$ cat config.mk
export PLATFORM = ihp-sg13g2
export DESIGN_NAME = spi_line_fetcher
export DESIGN_NICKNAME = d
export VERILOG_FILES = /design/src/rtl/spi_line_fetcher.sv
export SDC_FILE = /design/constraint.sdc
export NUM_CORES = 1
export LEC_CHECK = 0
export CAP_MARGIN = 15
export CORE_ASPECT_RATIO = 0.7
export CORE_MARGIN = 22
export CORE_UTILIZATION = 45
export DETAILED_ROUTE_END_ITERATION = 8
export DONT_BUFFER_PORTS = 1
export SLEW_MARGIN = 20
export SYNTH_ARGS = -nofsm -noshare
export SYNTH_HDL_FRONTEND = slang
export SYNTH_SLANG_ARGS = --single-unit
$ cat constraint.sdc
create_clock -name clk -period 1.5 [get_ports clk]
set_input_delay 0.15 -clock clk [delete_from_list [all_inputs] [get_ports clk]]
set_output_delay 0.15 -clock clk [all_outputs]
set_load 0.1 [all_outputs]
$ cat src/rtl/spi_line_fetcher.sv
// SPI ROM line fetcher: issues READ {CMD, addr}, shifts DEPTH data bits into a line buffer.
// Define SPI_LINE_FETCHER_DOUBLE_BUFFER_EN for a front/back bank pair swapped at DONE.
`timescale 1ns/1ps

module spi_line_fetcher #(
    parameter int         DEPTH = 192,
    parameter logic [7:0] CMD   = 8'h03
) (
    input  logic        clk,
    input  logic        reset_n,
    input  logic        req,
    input  logic [23:0] addr,
    output logic        busy,
    output logic        done,
    input  logic [8:0]  rd_index,
    output logic        rd_data,
    output logic        spi_cs,
    output logic        spi_sclk,
    output logic        spi_mosi,
    input  logic        spi_miso
);

    localparam int            CW         = $clog2(32 + DEPTH);
    localparam logic [CW-1:0] N_LAST     = CW'(31 + DEPTH);
    localparam logic [CW-1:0] N_CMD_LAST = CW'(31);

    typedef enum logic [1:0] {
        IDLE = 2'd0,
        XFER = 2'd1,
        DONE = 2'd2
    } state_t;

    state_t            state;
    state_t            state_next;
    logic [CW-1:0]     n;
    logic [30:0]       shift_rest;
    logic              sclk_q;
    logic              mosi_q;
    logic              last_bit;
    logic [DEPTH-1:0]  wr_buf;
    logic [DEPTH-1:0]  rd_buf;
    logic [511:0]      rd_vec;

    // sclk_q high means the rising edge for bit n has just been issued
    assign last_bit = sclk_q && (n == N_LAST);

    always_ff @(posedge clk) begin
        if (!reset_n) begin
            state <= IDLE;
        end else begin
            state <= state_next;
        end
    end

    always_comb begin
        state_next = state;
        case (state)
            IDLE:    if (req) state_next = XFER;
            XFER:    if (last_bit) state_next = DONE;
            DONE:    state_next = IDLE;
            default: state_next = IDLE;
        endcase
    end

    always_comb begin
        busy   = 1'b0;
        done   = 1'b0;
        spi_cs = 1'b0;
        case (state)
            XFER: begin
                busy   = 1'b1;
                spi_cs = 1'b1;
            end
            DONE:    done = 1'b1;
            default: ;
        endcase
    end

    // mosi_q holds the bit on the wire; shift_rest holds the bits still to send
    always_ff @(posedge clk) begin
        if (!reset_n) begin
            n          <= '0;
            shift_rest <= '0;
            sclk_q     <= 1'b0;
            mosi_q     <= 1'b0;
            wr_buf     <= '0;
`ifdef SPI_LINE_FETCHER_DOUBLE_BUFFER_EN
            rd_buf     <= '0;
`endif
        end else begin
            case (state)
                IDLE: begin
                    sclk_q <= 1'b0;
                    mosi_q <= 1'b0;
                    if (req) begin
                        n          <= '0;
                        shift_rest <= {CMD[6:0], addr};
                        mosi_q     <= CMD[7];
                    end
                end
                XFER: begin
                    sclk_q <= ~sclk_q;
                    if (!sclk_q) begin
                        if (n > N_CMD_LAST) begin
                            wr_buf <= {wr_buf[DEPTH-2:0], spi_miso};
                        end
                    end else if (last_bit) begin
                        mosi_q <= 1'b0;
`ifdef SPI_LINE_FETCHER_DOUBLE_BUFFER_EN
                        // back bank is fully rewritten each fetch, so a copy acts as the swap
                        rd_buf <= wr_buf;
`endif
                    end else begin
                        n          <= n + CW'(1);
                        shift_rest <= {shift_rest[29:0], 1'b0};
                        mosi_q     <= (n < N_CMD_LAST) ? shift_rest[30] : 1'b0;
                    end
                end
                default: begin
                    sclk_q <= 1'b0;
                    mosi_q <= 1'b0;
                end
            endcase
        end
    end

`ifndef SPI_LINE_FETCHER_DOUBLE_BUFFER_EN
    assign rd_buf = wr_buf;
`endif

    // zero-extension makes every index >= DEPTH read back as 0
    assign rd_vec   = 512'(rd_buf);
    assign rd_data  = rd_vec[rd_index];
    assign spi_sclk = sclk_q;
    assign spi_mosi = mosi_q;

endmodule

* Word-level counts from Yosys, hierarchy flattened
Cells that the tools add are included.
** Word-level totals
- Input port bits :: 37
- Flip-flop bits (word level) :: 235
** Operators by class
- Equality and inequality tests :: 7
- Bitwise gates (word level) :: 1
- Reduce and logical (&&, ||, !) cells :: 7
- Order comparisons :: 3
- Mux-type cells :: 17
- $add $sub $neg :: 1
** Operators by type and width (number)
- two-way mux 31 bit :: 3
- case mux 31 bit (2 select lines) :: 1
- two-way mux 8 bit :: 3
- case mux 8 bit (2 select lines) :: 1
- less-than comparator 9 x 10 -> 1 bit, second input constant :: 1
- binary-select mux 1 bit (select 9 bit) :: 1
- adder 8 x 1 -> 8 bit, second input constant :: 1
- == test 8 bit, second input constant :: 1
- greater-than comparator 8 x 5 -> 1 bit, second input constant :: 1
- less-than comparator 8 x 5 -> 1 bit, second input constant :: 1
- != test 2 bit, second input constant :: 4
- two-way mux 1 bit :: 5
- two-way mux 2 bit :: 2
- case mux 2 bit (2 select lines) :: 1
- AND reduction 2 bit :: 2
- AND reduction 4 bit :: 1
- AND reduction 3 bit :: 1
- == test 2 x 1 -> 1 bit, second input constant :: 1
- == test 2 bit, second input constant :: 1
- logical NOT 2 bit :: 1
- nonzero test 2 bit :: 1
- logical AND 1 bit :: 1
- inverter 1 bit :: 1

* Depth between registers and ports, before layout
Gate-level depths: netlist of run 1.
- Depth after elaboration :: 5
- Mapped depth :: 10

* Worst setup path after synthesis of run 1
Ideal clock, no wire load.
- Kind :: input-to-output
- From :: input port rd_index[0]
- To :: output port rd_data
- Setup slack :: -0.208 ns
- Required time :: 1.350 ns
- Cell stages on the path :: 8
- Arrival time :: 1.558 ns
- Path through :: buf_16 > buf_16 > mux2_1 > mux4_1 > mux2_1 > or3_1 > nand4_1 > nand3_1
** Between the ends
- Cells in the longest elaborated chain, start to end :: 2
** RTL lines
- from (decl) :: RTL line 15 : input logic [8:0] rd_index,
- binary-select mux 1 bit (select 9 bit) :: RTL line 133 : assign rd_data = rd_vec[rd_index];
- two-way mux 1 bit (not written as such) :: RTL line 133
- to (decl) :: RTL line 16 : output logic rd_data,
No other way between the ends. The select of a mux whose other input is x is not followed.

* Final worst setup path of run 1
- From :: register wr_buf[63] (netlist: rd_buf[63])
- To :: output port rd_data
** Between the ends
- Cells in the longest elaborated chain, start to end :: 2
** RTL lines
- from (decl) :: RTL line 40 : logic [DEPTH-1:0] wr_buf;
- from (signal assigned) :: RTL line 105 : wr_buf <= {wr_buf[DEPTH-2:0], spi_miso};
- binary-select mux 1 bit (select 9 bit) :: RTL line 133
- two-way mux 1 bit (not written as such) :: RTL line 133
No other way between the ends. The select of a mux whose other input is x is not followed.

==> results of run 1 <==
## final cells by class
cell class | count | area, sq um | area share (%)
Sequential cell | 235 | 11530 | 44.89
Multi-Input combinational cell | 876 | 9179 | 35.73
Clock buffer | 42 | 1709 | 6.654
Tie cell | 235 | 1706 | 6.640
Timing Repair Buffer | 163 | 1486 | 5.785
Inverter | 13 | 76.20 | 0.2967
## worst max path at each step
stage | slack, ns | depth (start not counted) | to | from
after floorplan | -0.20 | 8 | rd_data | rd_index[0]
after global placement | -0.05 | 8 | rd_data | rd_index[2]
after detailed placement | -0.07 | 8 | rd_data | rd_index[2]
after CTS | -0.16 | 7 | rd_data | rd_buf[72]
after global routing | -0.23 | 7 | rd_data | rd_buf[72]
final | -0.13 | 7 | rd_data | rd_buf[63]
## through the flow
| step | utilization [%] | hold slack, ns | std cells |
|---|---|---|---|
| 3_3_place_gp | 49.41 | 0.2429 | 1508 |
| 2_1_floorplan | - | 0.2365 | 1459 |
| 5_1_grt | 53.63 | 0.04679 | 1564 |
| 6_report | 53.63 | 0.06814 | 1564 |
| 4_1_cts | 53.54 | 0.04787 | 1564 |
| 3_5_place_dp | 49.41 | 0.2426 | 1508 |
## cells by family after synthesis
group,count (synthesis),synth area share [%]
muxes,73,9.848
AOI/OAI and AO/OA,242,10.23
and+or+nand+nor,554,20.92
other,1,0.03302
buffers and inverters,113,6.133
xor gates and xnor gates,7,0.4623
DFF,235,52.37
## worst max-delay path, stage by stage (launching register included)
cell,delay (ns)
dfrbpq_2,0.20
mux4_1,0.22
mux4_1,0.20
nor2_2,0.07
a21oi_2,0.05
nand4_1,0.07
nand3_1,0.21
buf_8,0.17
## per-layer routing
metal / vias to the layer above / GRT usage [%] / share of wire (%)
Metal5: - / 0 / 0.061
Metal4: 2 / 0 / 0.84
Metal3: 67 / 12.20 / 48
Metal2: 3872 / 15.19 / 51
Metal1: 4819 / - / -
## power by group
part | internal, mW | total [mW] | switching, mW
logic | 0.239 | 0.524 | 0.286
registers | 8.57 | 8.59 | 0.0218
clock network | 3.63 | 5.51 | 1.88
total | 12.4 | 14.6 | 2.19
## cell usage in the layout (no fill, tap or decap), drive strengths merged, types with 2 or more instances in the layout
master	n
mux2	31
nor3	9
nand2b	203
mux4	42
and2	3
a221oi	2
nand2	251
dlygate4sd3	13
o21ai	14
inv	13
nor4	7
tiehi	235
a22oi	18
nor2	36
a21oi	207
xor2	7
buf	192
nand3	25
dfrbpq	235
nand4	14
## registers in the layout, indices dropped and copies added, names as in the netlist
signal      count
spi_sclk        1
rd_buf        192
state           2
n               8
spi_mosi        1
shift_rest     31
## what timing repair did
item                                    CTS  global route
endpoints found under the hold margin    16             0
gates resized for setup                  14             7
hold buffers                             13             0
pin swaps                                 2             2
setup buffers                             1             0
endpoints found under the setup margin    3            18
==> metrics.md, run 1 <==
| Metric | Value |
|---|---|
| Max-Cap Viols | 0 |
| Maximum VDD drop | 0.01126 V |
| Global-route total usage across every layer | 6.778% |
| Total of endpoints with negative setup slack in the final report | 1 |
| Nets | 1600 |
| Hold path startpoint | reset_n |
| DR DRC count | 0 |
| Vias per std cell | 5.601 |
| Commonest cells post-synth | 248 x nand2_1, 235 x dfrbpq_1, 206 x a21oi_1, 202 x nand2b_1, 46 x buf_2 |
| Type of the tightest min-delay check | input port to register |
| Max frequency | 0.6146 GHz |
| Metal2 wire length | 18.55 mm |
| TritonCTS sink count | 235 |
| Endpoint type of the worst setup path | primary output |
| Ys flop type | dfrbpq_1 |
| Most instantiated library cell after synthesis | nand2_1 |
| Cts bufs inserted | 39 |
| Violations in the final reports | setup timing |
| First drt pass iteration count | 4 |
| Clock-pin slew reported for the worst setup and hold paths after clock tree synthesis | 0.03 ns |
| Slack of the worst reg-to-reg path | 0.16 ns |
| Pins over their fanout limit | 0 |
| Final ANT Viol Nets | 0 |
| Data arrival time of the worst path | 1.48 ns |
| Instance count of the mapped netlist | 1225 |
| Worst slack at placement | -0.06987 ns |
| Clock Skew | 0.006631 ns |
| Effective utilization at floorplan | 45.89% |
| Die outline area | 0.07054 sq mm |
| Yosys top cell by area | dfrbpq_1 |
| Syn avg cell area | 17.94 sq um |
| Area after detailed placement | 0.02367 sq mm |
| Maximum fanout along the worst path | 3 |
| Number of antenna violations at the first check in global routing | 0 |
| Fraction of layout instances using a drive strength above 1 | 6.266% |
| Detailed-routed wire length on Metal3 | 17.43 mm |
| Fin. max-slew vios | 0 |
| Final routed wirelength across all metal layers | 36.31 mm |
| Average detailed-routed wire length per instance | 23.21 microns |
| Count of boundary I/O pins | 43 |
| Hold-critical path endpoint | n[1] |
| CTS tree | built |
| Actual slew at the worst max-slew pin | 0.4231 ns |
| Overall Power | 14.63 mW |
| Fill cell count | 2625 |
| Status | finished with violations |
| Seq/Total Area, Yosys | 52.37% |
| Routed Metal4 length | 304 microns |
| First-pass GRT wire length | 58.22 mm |
| R2r endpoint | rd_buf[140] |
| Total Neg Setup Slack | -0.1272 ns |
| Number of instances on the worst hold path | 2 |
| Crit path setup slack, layout | -0.1272 ns |
| Synth Warn # | 1 |
| Chip width | 308.2 microns |
| Relative max-transition margin | 83.13% |
| Detailed Place HPWL | 26.50 mm |
| Maximum clock insertion buffer count | 3 |
| R2r startpoint | state[1] |
| Site Rows | 48 |
| Area growth, synth to finish | 16.86% |
| Launching element type of the critical path | register |
| Tapcell count | 0 |
| Standard cell core area | 0.04790 sq mm |
| Count of buffers from port buffering | 0 |
| Cell Area, Synth | 0.02198 sq mm |
| Final Hold Viols | 0 |
| Data required time at the worst endpoint | 1.35 ns |
| Leakage | 1512 nW |
| Type of the worst setup path | register to primary output |
| Die Span Y | 228.9 microns |
| Worst Reg2Reg Path Length in Cells | 8 |
| Total vias in the final route | 8760 |
| Share of the synthesized area in the top cell type | 52.37% |
| Maximum level of the CTS H-tree | 3 |
| Shortest clock period the worst path allows after layout | 1.627 ns |
| Non-Filler Cell Area, Final | 0.02569 sq mm |
| Top area cells in the synthesized netlist | dfrbpq_1 52%, a21oi_1 8.5%, nand2b_1 8.3% |
| Maximum number of pins on one net before global-route repair | 56 |
| Final weighted congestion in routability-driven placement | 0.4560 |
| Total inserted antenna cells | 0 |
| Via count of the first global-routing pass | 9409 |
| Post-synthesis cell type count | 36 |
| Global route overflow | 0 |
| Total power divided by cell area | 569.5 mW/mm^2 |
| RSZ-0062 raised after global routing | yes |
| First DRT Iteration DRCs | 387 |
| Yosys reg bits | 235 |
| Period utilisation layout | 108.5% |
| Clock root cell | buf_8 |
| Clock latency of the later-clocked register in the worst-skew pair | 0.29 ns |
(Power assumes the default switching activity.)
==> run 2, diff against run 1 <==
--- a/config.mk
+++ b/config.mk
@@ -11,6 +11,7 @@
 export CORE_UTILIZATION = 45
 export DETAILED_ROUTE_END_ITERATION = 8
 export DONT_BUFFER_PORTS = 1
+export HOLD_SLACK_MARGIN = 0.02
 export SLEW_MARGIN = 20
 export SYNTH_ARGS = -nofsm -noshare
 export SYNTH_HDL_FRONTEND = slang
==> constraint.sdc (replaced) <==
create_clock -name clk -period 1.5 [get_ports clk]
set_input_delay 0.15 -clock clk [delete_from_list [all_inputs] [get_ports clk]]
set_output_delay 0.15 -clock clk [all_outputs]
set_load 0.01 [all_outputs]
==> run 2 against run 1 <==
  * The run still ends with setup timing unresolved
  * Count of clock-buffer cells in the layout stayed put
  * Register-to-register slack got worse by 0.02 ns
  * Clock power about the same
  * Maximum frequency increased by 2.1%
  * Sequential power barely moved
  * Cell area decreased by 0.20%
  * Critical endpoint unchanged
  * Highest routed layer unchanged
==> metrics.md, run 2 (same netlist as run 1, synthesis figures left out) <==
| Metric | Value |
|---|---|
| Status | finished with violations (unchanged) |
| Violations in the final reports | setup timing (unchanged) |
| Count of buffers from port buffering | 0 (unchanged) |
| Commonest non-fill, non-tap cell in the layout | nand2_1 (unchanged) |
| Nets | 1592 (was 1600) |
| Crit path setup slack, layout | -0.09362 ns (was -0.1272 ns) |
| Clock Skew | 0.01060 ns (was 0.006631 ns) |
| Effective utilization at floorplan | 45.89% (unchanged) |
| Max-Cap Viols | 0 (unchanged) |
| Period utilisation layout | 106.2% (was 108.5%) |
| DR DRC count | 0 (unchanged) |
| Number of antenna violations at the first check in global routing | 0 (unchanged) |
| Global route overflow | 0 (unchanged) |
| Fill cell count | 2628 (was 2625) |
| TritonCTS sink count | 235 (unchanged) |
| Launching element type of the critical path | register (unchanged) |
| Final ANT Viol Nets | 0 (unchanged) |
| First-pass GRT wire length | 56.97 mm (was 58.22 mm) |
| Final weighted congestion in routability-driven placement | 0.4558 (was 0.4560) |
| Chip width | 308.2 microns (unchanged) |
| Average detailed-routed wire length per instance | 22.86 microns (was 23.21 microns) |
| Count of boundary I/O pins | 43 (unchanged) |
| Number of instances on the worst hold path | 2 (unchanged) |
| Total of endpoints with negative setup slack in the final report | 1 (unchanged) |
| Cts bufs inserted | 39 (unchanged) |
| RSZ-0062 raised after global routing | yes (unchanged) |
| Shortest clock period the worst path allows after layout | 1.594 ns (was 1.627 ns) |
| Total Neg Setup Slack | -0.09362 ns (was -0.1272 ns) |
| CTS tree | built (unchanged) |
| Maximum fanout along the worst path | 3 (unchanged) |
| Leakage | 1514 nW (was 1512 nW) |
| Standard cell core area | 0.04790 sq mm (unchanged) |
| R2r startpoint | state[1] (unchanged) |
| Total vias in the final route | 8750 (was 8760) |
| Layout Cells excl Fill | 1556 (was 1564) |
| Count of placed standard cells including taps | 1500 (was 1508) |
| Tapcell count | 0 (unchanged) |
| Maximum VDD drop | 0.01483 V (was 0.01126 V) |
| Max frequency | 0.6275 GHz (was 0.6146 GHz) |
| Maximum level of the CTS H-tree | 3 (unchanged) |
| Endpoint type of the worst setup path | primary output (unchanged) |
| Fin. max-slew vios | 0 (unchanged) |
| Detailed Place HPWL | 25.66 mm (was 26.50 mm) |
| Utilization after layout | 53.52% (was 53.63%) |
| Hold path startpoint | reset_n (unchanged) |
| Site Rows | 48 (unchanged) |
| Clock root cell | buf_8 (unchanged) |
| Vias per std cell | 5.623 (was 5.601) |
| Slack of the worst reg-to-reg path | 0.14 ns (was 0.16 ns) |
| Total power divided by cell area | 569.1 mW/mm^2 (was 569.5 mW/mm^2) |
| Min Hold Slack | 0.07571 ns (was 0.06814 ns) |
| Flip-flop count of the largest register after layout | 192 (unchanged) |
| Clock latency of the later-clocked register in the worst-skew pair | 0.29 ns (about the same) |
| Die outline area | 0.07054 sq mm (unchanged) |
| Clock-pin slew reported for the worst setup and hold paths after clock tree synthesis | 0.02 ns (was 0.03 ns) |
| Storage cell area | 0.01153 sq mm (unchanged) |
| Final Hold Viols | 0 (unchanged) |
| Largest reg by FF count | rd_buf (unchanged) |
| First drt pass iteration count | 4 (unchanged) |
| Global-route total usage across every layer | 6.673% (was 6.778%) |
| Actual slew at the worst max-slew pin | 0.2355 ns (was 0.4231 ns) |
| Commonest cells after routing, fill and taps aside | 248 x nand2_1, 235 x tiehi, 225 x dfrbpq_1 (was 247 x nand2_1, 235 x tiehi, 225 x dfrbpq_1) |
| Relative max-transition margin | 90.61% (was 83.13%) |
| Overall Power | 14.59 mW (was 14.63 mW) |
| Data required time at the worst endpoint | 1.35 ns (about the same) |
| R2r endpoint | rd_buf[48] (was rd_buf[140]) |
| Via count of the first global-routing pass | 9171 (was 9409) |
| Non-Filler Cell Area, Final | 0.02564 sq mm (was 0.02569 sq mm) |
| Die Span Y | 228.9 microns (unchanged) |
| Total inserted antenna cells | 0 (unchanged) |
| Data arrival time of the worst path | 1.44 ns (was 1.48 ns) |
| Fraction of layout instances using a drive strength above 1 | 6.170% (was 6.266%) |
| Maximum number of pins on one net before global-route repair | 56 (unchanged) |
| Area after detailed placement | 0.02364 sq mm (was 0.02367 sq mm) |
| Final routed wirelength across all metal layers | 35.58 mm (was 36.31 mm) |
| Worst Reg2Reg Path Length in Cells | 8 (unchanged) |
| Registers with the highest flip-flop counts | rd_buf x192, shift_rest x31, n x8 (unchanged) |
| First DRT Iteration DRCs | 318 (was 387) |
| Hold-critical path endpoint | n[2] (was n[1]) |
| Pins over their fanout limit | 0 (unchanged) |
| Multi-input gate area in the final layout | 0.009165 sq mm (was 0.009179 sq mm) |
| Area growth, synth to finish | 16.62% (was 16.86%) |
| Maximum clock insertion buffer count | 3 (unchanged) |
| Type of the worst setup path | register to primary output (unchanged) |
| Worst slack at placement | 0.009145 ns (was -0.06987 ns) |
| Type of the tightest min-delay check | input port to register (unchanged) |
-- run 2: where the power goes --
| part | internal (mW) | switching [mW] | total [mW] |
|---|---|---|---|
| Clock | 3.63 | 1.87 | 5.50 |
| Combinational | 0.240 | 0.259 | 0.499 |
| Sequential | 8.57 | 0.0216 | 8.59 |
| Total | 12.4 | 2.15 | 14.6 |
-- run 2: per-layer routing --
metal	wire [microns]	up-vias	track usage, %
Metal1	-	4807	-
Metal2	17710	3878	14.44
Metal3	17520	63	12.42
Metal4	342	2	0
Metal5	7	-	0
-- run 2: what timing repair did --
action / in CTS / in global routing
resized for setup: 12 / 4
hold buffers: 13 / 0
pin swaps: 3 / 3
setup endpoints to repair: 1 / 7
setup buffers: 1 / 0
hold endpoints to repair: 16 / 0
-- run 2: worst max-delay path, cell delays in order, from the launching register on --
cell      delay (ns)
dfrbpq_1        0.21
mux4_1          0.20
mux2_1          0.12
nor3_1          0.05
nor4_1          0.20
nand3_1         0.14
nand3_1         0.12
buf_4           0.13
-- run 2: worst max path at each step --
stage | startpoint | end | slack (ns) | cells after the start
after detailed placement | rd_index[0] | rd_data | 0.009 | 7
after floorplan | rd_index[0] | rd_data | 0.33 | 8
final | rd_buf[174] | rd_data | -0.09 | 7
after CTS | rd_buf[77] | rd_data | -0.16 | 7
after global routing | rd_buf[77] | rd_data | -0.23 | 7
after global placement | rd_index[0] | rd_data | 0.03 | 7
-- run 2: area by class of cell --
type | count | share of cell area, %
inverter | 13 | 0.2973
clock buffer | 42 | 6.667
sequential | 235 | 44.98
multi-input combinational | 876 | 35.75
tie | 235 | 6.653
timing repair buffer | 155 | 5.655
